## config.mk

```make
export PLATFORM = ihp-sg13g2
export DESIGN_NAME = encrypt_out_packer
export DESIGN_NICKNAME = d
export VERILOG_FILES = /design/src/rtl/encrypt_out_packer.sv
export SDC_FILE = /design/constraint.sdc
export NUM_CORES = 1
export LEC_CHECK = 0
export ABC_AREA = 1
export BUFFER_PORTS_ARGS = -buffer_cell sg13g2_buf_2
export CORE_ASPECT_RATIO = 0.75
export CORE_MARGIN = 22
export CORE_UTILIZATION = 60
export CTS_CLUSTER_SIZE = 4
export DETAILED_ROUTE_END_ITERATION = 10
export GPL_TIMING_DRIVEN = 0
export MAX_ROUTING_LAYER = Metal4
export PLACE_DENSITY = 0.82
export SYNTH_ARGS = -nofsm -noshare
export SYNTH_HDL_FRONTEND = slang
export SYNTH_SLANG_ARGS = --single-unit
```

## constraint.sdc

```tcl
create_clock -name clk -period 2.4 [get_ports clk]
set_input_delay 0.24 -clock clk [delete_from_list [all_inputs] [get_ports clk]]
set_output_delay 0.24 -clock clk [all_outputs]
set_load 0.01 [all_outputs]
```

## src/rtl/encrypt_out_packer.sv

```systemverilog
// encrypt_out_packer
//   Packs the ciphertext byte stream coming out of the encryption pipeline
//   into 32-bit words and queues them in a small FIFO. The FIFO is presented
//   on a valid/ready master interface. The encrypt side cannot be stalled, so
//   a word that arrives when the FIFO is full (and nothing leaves in the same
//   cycle) is dropped, and a sticky overflow flag is raised.
//
// Ports
//   clk      system clock, rising edge
//   rst      asynchronous active-high reset
//   din      ciphertext byte
//   v_in     din valid strobe, one byte per asserted cycle
//   flush    pulse: push any partially filled word
//   clr_ovf  pulse: clear the sticky overflow flag
//   m_data   word at the FIFO head (0 when empty)
//   m_keep   byte-lane valid mask for m_data (0 when empty)
//   m_valid  FIFO non-empty
//   m_ready  downstream accepts m_data this cycle
//   level    FIFO occupancy
//   ovf      sticky overflow flag
module encrypt_out_packer #(
  parameter int FIFO_DEPTH = 4,
  parameter int LSB_FIRST  = 1
) (
  input  logic                          clk,
  input  logic                          rst,
  input  logic [7:0]                    din,
  input  logic                          v_in,
  input  logic                          flush,
  input  logic                          clr_ovf,
  output logic [31:0]                   m_data,
  output logic [3:0]                    m_keep,
  output logic                          m_valid,
  input  logic                          m_ready,
  output logic [$clog2(FIFO_DEPTH):0]   level,
  output logic                          ovf
);

  localparam int AW = $clog2(FIFO_DEPTH);
  localparam int LW = AW + 1;

  // Accumulator state
  logic [31:0]        acc_p0;
  logic [3:0]         keep_acc_p0;
  logic [1:0]         byte_cnt;

  // Merged word and push request for the current cycle
  logic [1:0]         lane;
  logic [31:0]        word_p0;
  logic [3:0]         keep_p0;
  logic               vld_p0;

  // FIFO state
  logic [31:0]        mem_data [FIFO_DEPTH];
  logic [3:0]         mem_keep [FIFO_DEPTH];
  logic [AW-1:0]      wr_ptr;
  logic [AW-1:0]      rd_ptr;
  logic [LW-1:0]      count;
  logic               full;
  logic               pop;
  logic               push_ok;
  logic               ovf_set;

  // ---- Stage p0: merge incoming byte into the accumulator ----
  always_comb begin
    lane    = (LSB_FIRST != 0) ? byte_cnt : ~byte_cnt;
    word_p0 = acc_p0;
    keep_p0 = keep_acc_p0;
    if (v_in) begin
      word_p0[{lane, 3'b000} +: 8] = din;
      keep_p0[lane]                = 1'b1;
    end
    // A byte completing the word and a flush in the same cycle collapse
    // into a single push.
    vld_p0 = (v_in && (byte_cnt == 2'd3)) ||
             (flush && (v_in || (byte_cnt != 2'd0)));
  end

  always_ff @(posedge clk or posedge rst) begin
    if (rst) begin
      acc_p0      <= '0;
      keep_acc_p0 <= '0;
      byte_cnt    <= '0;
    end else if (vld_p0) begin
      // The accumulator restarts even when the word is dropped on overflow.
      acc_p0      <= '0;
      keep_acc_p0 <= '0;
      byte_cnt    <= '0;
    end else if (v_in) begin
      acc_p0      <= word_p0;
      keep_acc_p0 <= keep_p0;
      byte_cnt    <= byte_cnt + 2'd1;
    end
  end

  // ---- Stage p1: FIFO ----
  assign full    = (count == LW'(FIFO_DEPTH));
  assign m_valid = (count != '0);
  assign pop     = m_valid && m_ready;
  // When full, a word may enter only into the slot freed by a same-cycle pop.
  assign push_ok = vld_p0 && (!full || pop);
  assign ovf_set = vld_p0 && full && !pop;

  always_ff @(posedge clk) begin
    if (push_ok) begin
      mem_data[wr_ptr] <= word_p0;
      mem_keep[wr_ptr] <= keep_p0;
    end
  end

  always_ff @(posedge clk or posedge rst) begin
    if (rst) begin
      wr_ptr <= '0;
      rd_ptr <= '0;
      count  <= '0;
      ovf    <= 1'b0;
    end else begin
      if (push_ok) wr_ptr <= wr_ptr + AW'(1);
      if (pop)     rd_ptr <= rd_ptr + AW'(1);
      count <= count + LW'(push_ok) - LW'(pop);
      // Set has priority over clear.
      if (ovf_set)      ovf <= 1'b1;
      else if (clr_ovf) ovf <= 1'b0;
    end
  end

  assign m_data = m_valid ? mem_data[rd_ptr] : 32'h0;
  assign m_keep = m_valid ? mem_keep[rd_ptr] : 4'h0;
  assign level  = count;

endmodule

```

* Word-level counts from Yosys, hierarchy flattened
Memory sizes are Yosys's and may differ from the RTL's.
Index checks and enable logic that the tools add are counted.
Widths: inputs -> output; s select.
** Storage, ports and cells
- Register bits after elaboration :: 46
- Bits in writable memories :: 144
- Input bits :: 14
- Output and inout port bits :: 41
- Word-level logic and storage cells :: 55
- Memories kept :: 2
** Memory list
- mem_data :: depth 4, width 32, rd ports 1, clocked after Yosys merged registers in 0, write ports 1, RTL line 54 : logic [31:0] mem_data [FIFO_DEPTH];
- mem_keep :: depth 4, width 4, rd ports 1, clocked after Yosys merged registers in 0, write ports 1, RTL line 55 : logic [3:0] mem_keep [FIFO_DEPTH];
** Operators by class
- Add/subtract/negate cells :: 6
- Magnitude comparators :: 2
- Eq/ne operators :: 2
- Shifts and indexed selects :: 2
- Mux-type cells :: 17
- Bitwise gates (word level) :: 1
- Reductions and logical operators :: 16
** Operators with widths (count)
- $mux 32 :: 4
- $bwmux 32 :: 1
- $shift 8x7->32 const A :: 1
- $shiftx 8x7->32 :: 1
- $mux 4 :: 4
- $logic_and 1x1->1 :: 7
- $neg 5->7 :: 1
- $add 2x1->2 const B :: 3
- $reduce_bool 2->1 :: 3
- $mux 1 :: 5
- $mux 2 :: 2
- $or 4x4->4 :: 1
- $add 3x1->3 :: 1
- $eq 3x3->1 const B :: 1
- $logic_or 1x1->1 :: 3
- $lt 2x3->1 const B :: 1
- $reduce_bool 3->1 :: 1
- $sub 3x1->3 :: 1
- $demux 1 s2 :: 1
- $eq 2x2->1 const B :: 1
- $ge 2x1->1 const B :: 1
- $logic_not 1->1 :: 2

* Depth between registers and ports, before layout
Gate-level depths: netlist of the first run.
- Word-level depth :: 8
- Gate-level depth with buffers :: 13
- Gate-level depth less buffers :: 11

* Worst setup path after synthesis of the first run
Ideal clock, no wire load.
- Kind :: in2reg
- Start :: input v_in
- End :: memory mem_data[3][31]
- Library setup time :: 0.121 ns
- Data arrival time :: 1.064 ns
- Data required time :: 2.279 ns
- Path slack :: 1.216 ns
- Stages :: 13
- Buffers on the path :: 3
- Cell sequence :: nand2_2 > nor2_2 > buf_8 > inv_4 > nand2_2 > inv_2 > nor2b_2 > nand2_2 > nor2_2 > buf_8 > buf_16 > nor2_2 > a21oi_2
** Between the ends
- Cells in the longest elaborated chain, start to end :: 6
- Elaborated cells between the ends (all ways) :: 8
- Those cells by class :: mux: 3; reduce/logical: 5
** Ends and longest elaborated chain
- from (decl) :: RTL line 28 : input logic v_in,
- $logic_or 1x1->1 :: RTL line 76 : (flush && (v_in || (byte_cnt != 2'd0)));
- $logic_and 1x1->1 :: RTL line 76
- $logic_or 1x1->1 :: RTL line 75 : vld_p0 = (v_in && (byte_cnt == 2'd3)) ||
- $logic_and 1x1->1 :: RTL line 101 : assign push_ok = vld_p0 && (!full || pop);
- $mux 1 :: RTL line 105 : if (push_ok) begin
- $mux 1 (implied by the code) :: RTL line 106 : mem_data[wr_ptr] <= word_p0;
- to (decl) :: RTL line 54
Several ways; a longest one is shown, not always the timed one.

* Worst setup path in the final report of the first run
- Start :: register rd_ptr[1]
- End :: output m_data[13]
** Between the ends
- Cells in the longest elaborated chain, start to end :: 2
** Ends and longest elaborated chain
- from (decl) :: RTL line 57 : logic [AW-1:0] rd_ptr;
- from (signal assigned) :: RTL line 119 : if (pop) rd_ptr <= rd_ptr + AW'(1);
- $mem_v2 4x32
- $mux 32 :: RTL line 127 : assign m_data = m_valid ? mem_data[rd_ptr] : 32'h0;
- to (decl) :: RTL line 31 : output logic [31:0] m_data,
Every way passes these cells.

==> results.tsv, run 1 <==
metric	value	unit
startpoint_type	flop	
clockRootBuffer	buf_8	
die_w	239	µm
clk_path_buf_depth	3	
synth.mux.area_fraction	0.213	%
cp_data_required_time	2.16	ns
p_sw_share	28.1	%
pin_count	55	
yosysSeqAreaShare	54.6	%
power_frac_clock	22.6	%
synthSimpleGateAreaFrac	12.7	%
whs_path_depth	2	
rrSetupSlack	0.22	ns
dp_cells	1278	
worstReg2RegEnd	mem_data[1][23]	
design.core.area	27900	µm²
leakage	602	nW
utilization	73.9	%
die_y	190	µm
multi_input_area	5810	µm²
cts_setup_buffers	0	
worst_pin_slew	0.325	ns
drive_gt1_share	19.9	%
r2r_cells	16	
clock-sinks	190	
rsz0062_at_grt	false	
fmax	0.439	GHz
crit_fanout	8	
irDropWorstVdd	18700	µV
antenna_cells	0	
final.setup_skew	0.00560	ns
holdWs	0.0277	ns
hpwl	29000	µm
p_int	9.46	mW
layout-area-overhead-vs-synth	21.0	%
grt_max_degree	17	
ctsResizeCount	0	
p_per_area	637	nW/µm²
cts_tree	done	
regArea	9310	µm²
max-cap-violations	0	
first_global_vias	8010	
synth_comb_area_leader	compound AO/OA/AOI/OAI gates	
firstDrtPassIters	4	
clk_pin_slew	0.03	ns
final_cells	1329	
grt_remaining_overflow	0	
synth_top_area_cell	dfrbpq_1	
setup_viol	0	
r2r-start	byte_cnt[0]	
hold_buffers	0	
power.share.sequential	48.2	%
ys_top_cells_by_area	dfrbpq_1, a21oi_1, o21ai_1	
hold_viol_final	0	
syn-cell-area	17000	µm²
yosysTopAreaCellShare	54.6	%
hold_path_class	in2reg	
synthesis.instances	1007	
port-buffer-count	54	
std_cell_rows	38	
place_ws	-0.0209	ns
antenna_found_initial	0	
drt-total-wl	37500	µm
avgSynthCellArea	16.9	µm²
synth_warnings	1	
slew_headroom	87.1	%
final_net_count	1343	
gp_congestion	0.605	
final.setup.tns	0	ns
vias	7744	
critPathCapture	m_data[13]	
initial_core_util	61.1	%
n_fill_cell	1262	
wl_per_cell	28.2	µm
synth_compound_area_share	20.6	%
insertion_delay	0.37	ns
synth_seq_cells	190	
cts_made_buffers	49	
grt_pass1_wl	57700	µm
min_period	2.28	ns
drv_fanout	1	
status	finished, violations left	
track_usage	15.4	%
failed_checks	max-fanout violations	
p_sw	3.69	mW
period_share	94.9	%
slew_viol_final	0	
crit_path_start	rd_ptr[1]	
comb_power_share	29.3	%
worst_slack	0.121	ns
viasPerCell	5.83	
critical_path_class	reg2out	
die_area	45300	µm²
arrival	2.04	ns
htreeDepth	5	
drcViolationCount	0	
num_tap_cells	0	
first_iter_violations	433	
end_kind	output pin	
drtAntennaViolNets	0	
synth-xor-area-share	0.511	%
synth_cell_type_count	26	
==> cell families after synthesis <==
logic type | after synthesis
flops | 190
other cells | 1
buf+inv | 198
xor+xnor | 6
mux | 2
compound gates | 357
simple gates | 253
==> worst max-delay path, cell delays in order, from the launching register on <==
cell and delay, ns:
dfrbpq_1 0.17, buf_1 0.12, buf_1 0.22, inv_1 0.16
buf_2 0.18, buf_1 0.15, buf_1 0.20, a21oi_1 0.11
o21ai_1 0.06, a21oi_1 0.16, buf_2 0.14
==> metrics by stage <==
stage	power, mW	cell area (µm²)
2_1_floorplan	8.63	18100
3_3_place_gp	9.82	18600
3_5_place_dp	10.2	19100
4_1_cts	13.1	20600
5_1_grt	13.8	20600
6_report	13.1	20600
==> power by group through the flow <==
stage | Sequential, mW | Clock [mW] | Combinational, mW
3_5_place_dp | 6.37 | 0 | 3.82
6_report | 6.33 | 2.97 | 3.85
5_1_grt | 6.40 | 3.11 | 4.27
4_1_cts | 6.33 | 2.96 | 3.85
3_3_place_gp | 6.33 | 0 | 3.49
2_1_floorplan | 6.27 | 0 | 2.36
==> sequential cells by signal, indices dropped and copies added (netlist names) <==
register and count:
mem_data 128, acc_p0 32, mem_keep 16, keep_acc_p0 4, level 3, byte_cnt 2
rd_ptr 2, wr_ptr 2, ovf 1
==> synthesized netlist by cell type, drive strengths merged <==
cell type	count
a21o	24
a21oi	187
buf	67
dfrbpq	190
inv	131
mux2	2
nand2	90
nand2b	1
nand3	5
nand4	1
nor2	152
nor2b	1
nor3	3
o21ai	146
tiehi	1
xnor2	4
xor2	2
==> worst min-delay path by stage <==
stage                   startpoint             end  slack [ns]
global route                 flush     byte_cnt[1]       0.001
finish                       flush     byte_cnt[0]        0.03
floorplan           keep_acc_p0[3]  keep_acc_p0[3]        0.25
global placement    keep_acc_p0[3]  keep_acc_p0[3]        0.26
CTS                          flush     byte_cnt[0]        0.02
detailed placement  keep_acc_p0[3]  keep_acc_p0[3]        0.27
==> routing by layer <==
metal   GRT usage (%)  wire [µm]
Metal2           26.0      18400
Metal5              -          0
Metal3           18.8      17600
Metal4          0.126       1470
==> cells in the final DEF (no fill, tap or decap), drive strengths merged, types with 5 or more instances in the layout <==
| cell type | instances |
|---|---|
| nand3 | 5 |
| nor2 | 152 |
| dfrbpq | 190 |
| tiehi | 144 |
| o21ai | 146 |
| nand2 | 90 |
| buf | 244 |
| a21oi | 187 |
| inv | 133 |
| a21o | 24 |
==> layout make-up <==
| cell class | count | area share, % |
|---|---|---|
| Sequential cell | 190 | 45.1 |
| Multi-Input combinational cell | 618 | 28.1 |
| Clock buffer | 49 | 7.29 |
| Buffer | 67 | 5.85 |
| Tie cell | 144 | 5.07 |
| Timing Repair Buffer | 128 | 5.00 |
| Inverter | 131 | 3.49 |
| Clock inverter | 2 | 0.0528 |
Note: power is estimated with default switching activity, not from simulation.
==> inputs of run 2 (changes only) <==
Settings changed: PLACE_DENSITY 0.82 to not set, PLACE_DENSITY_LB_ADDON set to 0.08.
Clock period 2.4 ns to 2.65 ns, I/O delays scaled along.
==> results.tsv, run 2 (synthesized netlist as in run 1, its figures left out) <==
metric	value	unit	change
status	finished, violations left		unchanged
failed_checks	max-fanout violations		unchanged
max-cap-violations	0		unchanged
initial_core_util	61.1	%	unchanged
period_share	91.8	%	
clk_path_buf_depth	3		unchanged
track_usage	15.2	%	was 15.4%
pin_count	55		unchanged
ctsResizeCount	0		unchanged
hold_buffers	0		unchanged
slew_headroom	77.6	%	was 87.1%
hold_path_class	in2reg		unchanged
drive_gt1_share	19.6	%	was 19.9%
antenna_cells	0		unchanged
cts_made_buffers	49		unchanged
crit_path_frequent_cell	nand2_2		was buf_1
drtAntennaViolNets	0		unchanged
final.setup_skew	0.00427	ns	was 0.00560 ns
hpwl	28300	µm	was 29,000 µm
firstDrtPassIters	5		was 4
setup_viol	0		unchanged
clock-sinks	190		unchanged
insertion_delay	0.37	ns	about the same
gp_congestion	0.596		was 0.605
cts_setup_buffers	0		unchanged
design.core.area	27900	µm²	unchanged
largest_register_ffs	128		unchanged
viasPerCell	5.82		was 5.83
r2r_cells	16		unchanged
p_per_area	576	nW/µm²	was 637 nW/µm²
fmax	0.411	GHz	
first_iter_violations	436		was 433
top_regs	mem_data x128, acc_p0 x32, mem_keep x16		unchanged
worst_slack	0.217	ns	was 0.121 ns
clk_pin_slew	0.03	ns	about the same
whs_endpoint	byte_cnt[1]		was byte_cnt[0]
final_common_cell	dfrbpq_1		unchanged
die_y	190	µm	unchanged
vias	7736		was 7,744
cpPeakStageDelay	0.44	ns	was 0.22 ns
whs_path_depth	2		unchanged
port-buffer-count	54		unchanged
drt-total-wl	37200	µm	was 37,500 µm
drv_fanout	1		unchanged
final_cell_mix	dfrbpq_1, a21oi_1, o21ai_1		unchanged
place_ws	0.126	ns	was -0.0209 ns
regMostFlops	mem_data		unchanged
cp_slowest_cell	buf_1		unchanged
crit_fanout	8		unchanged
layout-area-overhead-vs-synth	21.0	%	about the same
cp_cell_sequence	nand2_2 -> nor2_2 -> buf_8 -> buf_1 -> inv_4 -> nand2_2 -> inv_2 -> nor2b_2 -> nand2_2 -> nor2_2 -> buf_8 -> buf_1 -> buf_16 -> buf_1 -> nand2_2 -> o21ai_1		was buf_1 -> buf_1 -> inv_1 -> buf_2 -> buf_1 -> buf_1 -> a21oi_1 -> o21ai_1 -> a21oi_1 -> buf_2
final_net_count	1344		was 1,343
min_period	2.43	ns	
antenna_found_initial	0		unchanged
holdWs	0.0483	ns	was 0.0277 ns
n_fill_cell	1251		was 1,262
die_area	45300	µm²	unchanged
num_tap_cells	0		unchanged
std_cell_rows	38		unchanged
min_from	flush		unchanged
rsz0062_at_grt	false		unchanged
slew_viol_final	0		unchanged
leakage	605	nW	was 602 nW
cp_data_required_time	2.88	ns	was 2.16 ns
wl_per_cell	27.9	µm	was 28.2 µm
cts_tree	done		unchanged
first_global_vias	7980		was 8,010
drcViolationCount	0		unchanged
worstReg2RegEnd	mem_data[1][26]		was mem_data[1][23]
worst_pin_slew	0.563	ns	was 0.325 ns
arrival	2.66	ns	was 2.04 ns
hold_viol_final	0		unchanged
grt_max_degree	17		unchanged
grt_remaining_overflow	0		unchanged
irDropWorstVdd	7990	µV	was 18,700 µV
startpoint_type	flop		unchanged
path_buf_inv	8		was 7
end_kind	flop		was output pin
htreeDepth	5		unchanged
die_w	239	µm	unchanged
r2r-start	byte_cnt[0]		unchanged
clockRootBuffer	buf_8		unchanged
critical_path.top_delay_family	buffers and inverters		unchanged
rrSetupSlack	0.22	ns	about the same
critical_path_class	reg2reg		was reg2out
grt_pass1_wl	56700	µm	was 57,700 µm
final.setup.tns	0	ns	unchanged
run 2: cell count changes in the layout (fill, tap and decap cells not counted):
cell / change
buf_1: +4
buf_2: -3
run 2: final cells by class:
class,count,area (µm²),area share [%]
tie,144,1050,5.06
buffer,67,1210,5.85
clock buffer,49,1500,7.29
sequential,190,9310,45.1
inverter,131,720,3.49
timing repair buffer,129,1030,5.01
clock inverter,2,10.9,0.0528
multi-input combinational,618,5810,28.1
run 2: worst max path at each step:
| stage | start | slack, ns | to | depth (start not counted) |
|---|---|---|---|---|
| after global routing | byte_cnt[0] | 0.02 | mem_data[1][26] | 16 |
| after detailed placement | v_in | 0.13 | mem_data[1][26] | 17 |
| after CTS | byte_cnt[0] | 0.18 | mem_data[1][26] | 16 |
| after floorplan | rst | 1.37 | acc_p0[0] | 1 |
| final | byte_cnt[0] | 0.22 | mem_data[1][26] | 16 |
| after global placement | rst | 0.95 | acc_p0[26] | 2 |
run 2: where the power goes:
group | total (mW) | switching, mW | internal (mW)
clock network | 2.69 | 0.892 | 1.79
logic | 3.46 | 2.10 | 1.36
registers | 5.74 | 0.330 | 5.41
total | 11.9 | 3.32 | 8.57
run 2: stage by stage:
step | area [µm²] | power, mW | util, % | cells
floorplan | 18100 | 7.81 | - | 1150
global placement | 18600 | 8.90 | 66.5 | 1204
detailed placement | 19100 | 9.20 | 68.5 | 1279
CTS | 20600 | 11.9 | 73.9 | 1330
global route | 20600 | 12.5 | 73.9 | 1330
finish | 20600 | 11.9 | 73.9 | 1330
run 2: per-layer routing:
metal | GRT usage [%] | wire [µm]
Metal5 | - | 0
Metal4 | 0.126 | 1240
Metal3 | 18.5 | 17500
Metal2 | 25.8 | 18400
run 2: worst register-to-register path, stage by stage (launching register included):
cell	delay (ns)
dfrbpq_1	0.23
nand2_2	0.11
nor2_2	0.09
buf_8	0.09
buf_1	0.20
inv_4	0.05
nand2_2	0.07
inv_2	0.05
nor2b_2	0.09
nand2_2	0.10
nor2_2	0.08
buf_8	0.09
buf_1	0.44
buf_16	0.20
buf_1	0.24
nand2_2	0.08
o21ai_1	0.06
==> inputs of run 3 (changes only) <==
Settings changed: GPL_TIMING_DRIVEN 0 to not set.
==> results.tsv, run 3 (synthesized netlist as in run 1, its figures left out) <==
metric	value	unit	change
holdWs	0.0403	ns	was 0.0483 ns
port-buffer-count	54		unchanged
final_net_count	1306		was 1,344
slew_viol_final	0		unchanged
fmax	0.489	GHz	was 0.411 GHz
cts_setup_buffers	0		unchanged
drive_gt1_share	18.1	%	was 19.6%
failed_checks	max-fanout violations		unchanged
grt_pass1_wl	47000	µm	was 56,700 µm
first_iter_violations	299		was 436
cp_slowest_cell	dfrbpq_1		was buf_1
crit_fanout	8		unchanged
largest_register_ffs	128		unchanged
drt-total-wl	29600	µm	was 37,200 µm
final.setup.tns	0	ns	unchanged
metal2Wirelength	15400	µm	was 18,400 µm
cpPeakStageDelay	0.29	ns	was 0.44 ns
setup_viol	0		unchanged
layout-area-overhead-vs-synth	15.3	%	was 21.0%
viasPerCell	5.42		was 5.82
die_w	239	µm	unchanged
startpoint_type	flop		unchanged
worst_pin_slew	0.286	ns	was 0.563 ns
r2r_cells	13		was 16
power	11.4	mW	was 11.9 mW
clock-sinks	190		unchanged
dr_wl_metal4	546	µm	was 1240 µm
firstDrtPassIters	4		was 5
metal3_wirelength	13700	µm	was 17,500 µm
cp_data_required_time	2.38	ns	was 2.88 ns
drcViolationCount	0		unchanged
cp.depth	7		was 16
clk_pin_slew	0.03	ns	about the same
cts_tree	done		unchanged
gp_congestion	0.599		was 0.596
design.core.area	27900	µm²	unchanged
htreeDepth	5		unchanged
vias	6997		was 7,736
insertion_delay	0.37	ns	about the same
drtAntennaViolNets	0		unchanged
path_buf_inv	4		was 8
die_area	45300	µm²	unchanged
worst_slack	0.605	ns	was 0.217 ns
cts_made_buffers	49		unchanged
hold_path_class	in2reg		unchanged
status	finished, violations left		unchanged
final.setup_skew	0.00659	ns	was 0.00427 ns
ctsResizeCount	0		unchanged
hpwl	22600	µm	was 28,300 µm
pin_count	55		unchanged
hold_buffers	0		unchanged
antenna_found_initial	0		unchanged
clk_path_buf_depth	3		unchanged
leakage	637	nW	was 605 nW
whs_path_depth	2		unchanged
initial_core_util	61.1	%	unchanged
antenna_cells	0		unchanged
grt_remaining_overflow	0		unchanged
p_per_area	577	nW/µm²	was 576 nW/µm²
drv_fanout	1		unchanged
critical_path_class	reg2out		was reg2reg
std_cell_rows	38		unchanged
slew_headroom	88.6	%	was 77.6%
top_regs	mem_data x128, acc_p0 x32, mem_keep x16		unchanged
wl_per_cell	22.9	µm	was 27.9 µm
hold_viol_final	0		unchanged
die_y	190	µm	unchanged
irDropWorstVdd	7860	µV	was 7990 µV
min_period	2.05	ns	was 2.43 ns
rsz0062_at_grt	false		unchanged
first_global_vias	7249		was 7,980
place_ws	0.685	ns	was 0.126 ns
max-cap-violations	0		unchanged
clockRootBuffer	buf_8		unchanged
arrival	1.78	ns	was 2.66 ns
end_kind	output pin		was flop
period_share	77.2	%	was 91.8%
cp_cell_sequence	inv_1 -> buf_1 -> buf_1 -> a21oi_1 -> o21ai_1 -> a21oi_1 -> buf_2		was nand2_2 -> nor2_2 -> buf_8 -> buf_1 -> inv_4 -> nand2_2 -> inv_2 -> nor2b_2 -> nand2_2 -> nor2_2 -> buf_8 -> buf_1 -> buf_16 -> buf_1 -> nand2_2 -> o21ai_1
critical_path.top_delay_family	buffers and inverters		unchanged
final_cell_mix	dfrbpq_1, a21oi_1, o21ai_1		unchanged
final_common_cell	dfrbpq_1		unchanged
grt_max_degree	17		unchanged
regMostFlops	mem_data		unchanged
track_usage	12.2	%	was 15.2%
num_tap_cells	0		unchanged
==> run 3: worst paths after layout <==
| check | start | end | slack [ns] |
|---|---|---|---|
| hold / removal | flush | byte_cnt[1] | 0.04 |
| hold reg to reg | keep_acc_p0[3] | keep_acc_p0[3] | 0.29 |
| setup reg to reg | byte_cnt[0] | mem_keep[2][1] | 0.79 |
| max in group asynchronous | rst | level[2] | 1.90 |
| setup / recovery | rd_ptr[1] | m_data[5] | 0.60 |
| min in group asynchronous | rst | acc_p0[4] | 0.20 |
==> run 3: cell type report <==
class	instances	area [µm²]
multi-input cells	618	5810
flip-flops and latches	190	9310
inverters	131	720
tie cells	144	1050
fillers	1316	8260
clock inverters	2	10.9
clock buffers	49	1500
repair buffers	158	1270
==> run 3: worst register-to-register path, delay by kind of cell, from the launching register on <==
family | cells | stage delay (ns)
compound gates | 1 | 0.05
buf+inv | 5 | 0.61
flops | 1 | 0.23
simple gates | 7 | 0.83
==> run 3: per-stage QoR <==
| step | std cells | util [%] | area (µm²) |
|---|---|---|---|
| 2_1_floorplan | 1150 | - | 18100 |
| 3_3_place_gp | 1240 | 65.0 | 18100 |
| 3_5_place_dp | 1241 | 65.0 | 18100 |
| 4_1_cts | 1292 | 70.4 | 19700 |
| 5_1_grt | 1292 | 70.4 | 19700 |
| 6_report | 1292 | 70.4 | 19700 |
==> run 3: metal layers <==
metal | GRT usage, % | vias to the layer above | share of wire [%]
Metal4 | 0 | 0 | 1.8
Metal3 | 14.8 | 110 | 46
Metal5 | - | - | 0
Metal1 | - | 3843 | -
Metal2 | 21.0 | 3044 | 52
==> run 3: report_power, final <==
group          internal (mW)  switching [mW]  total, mW
sequential              5.41           0.367       5.78
clock                   1.79           0.870       2.66
combinational           1.12            1.79       2.91
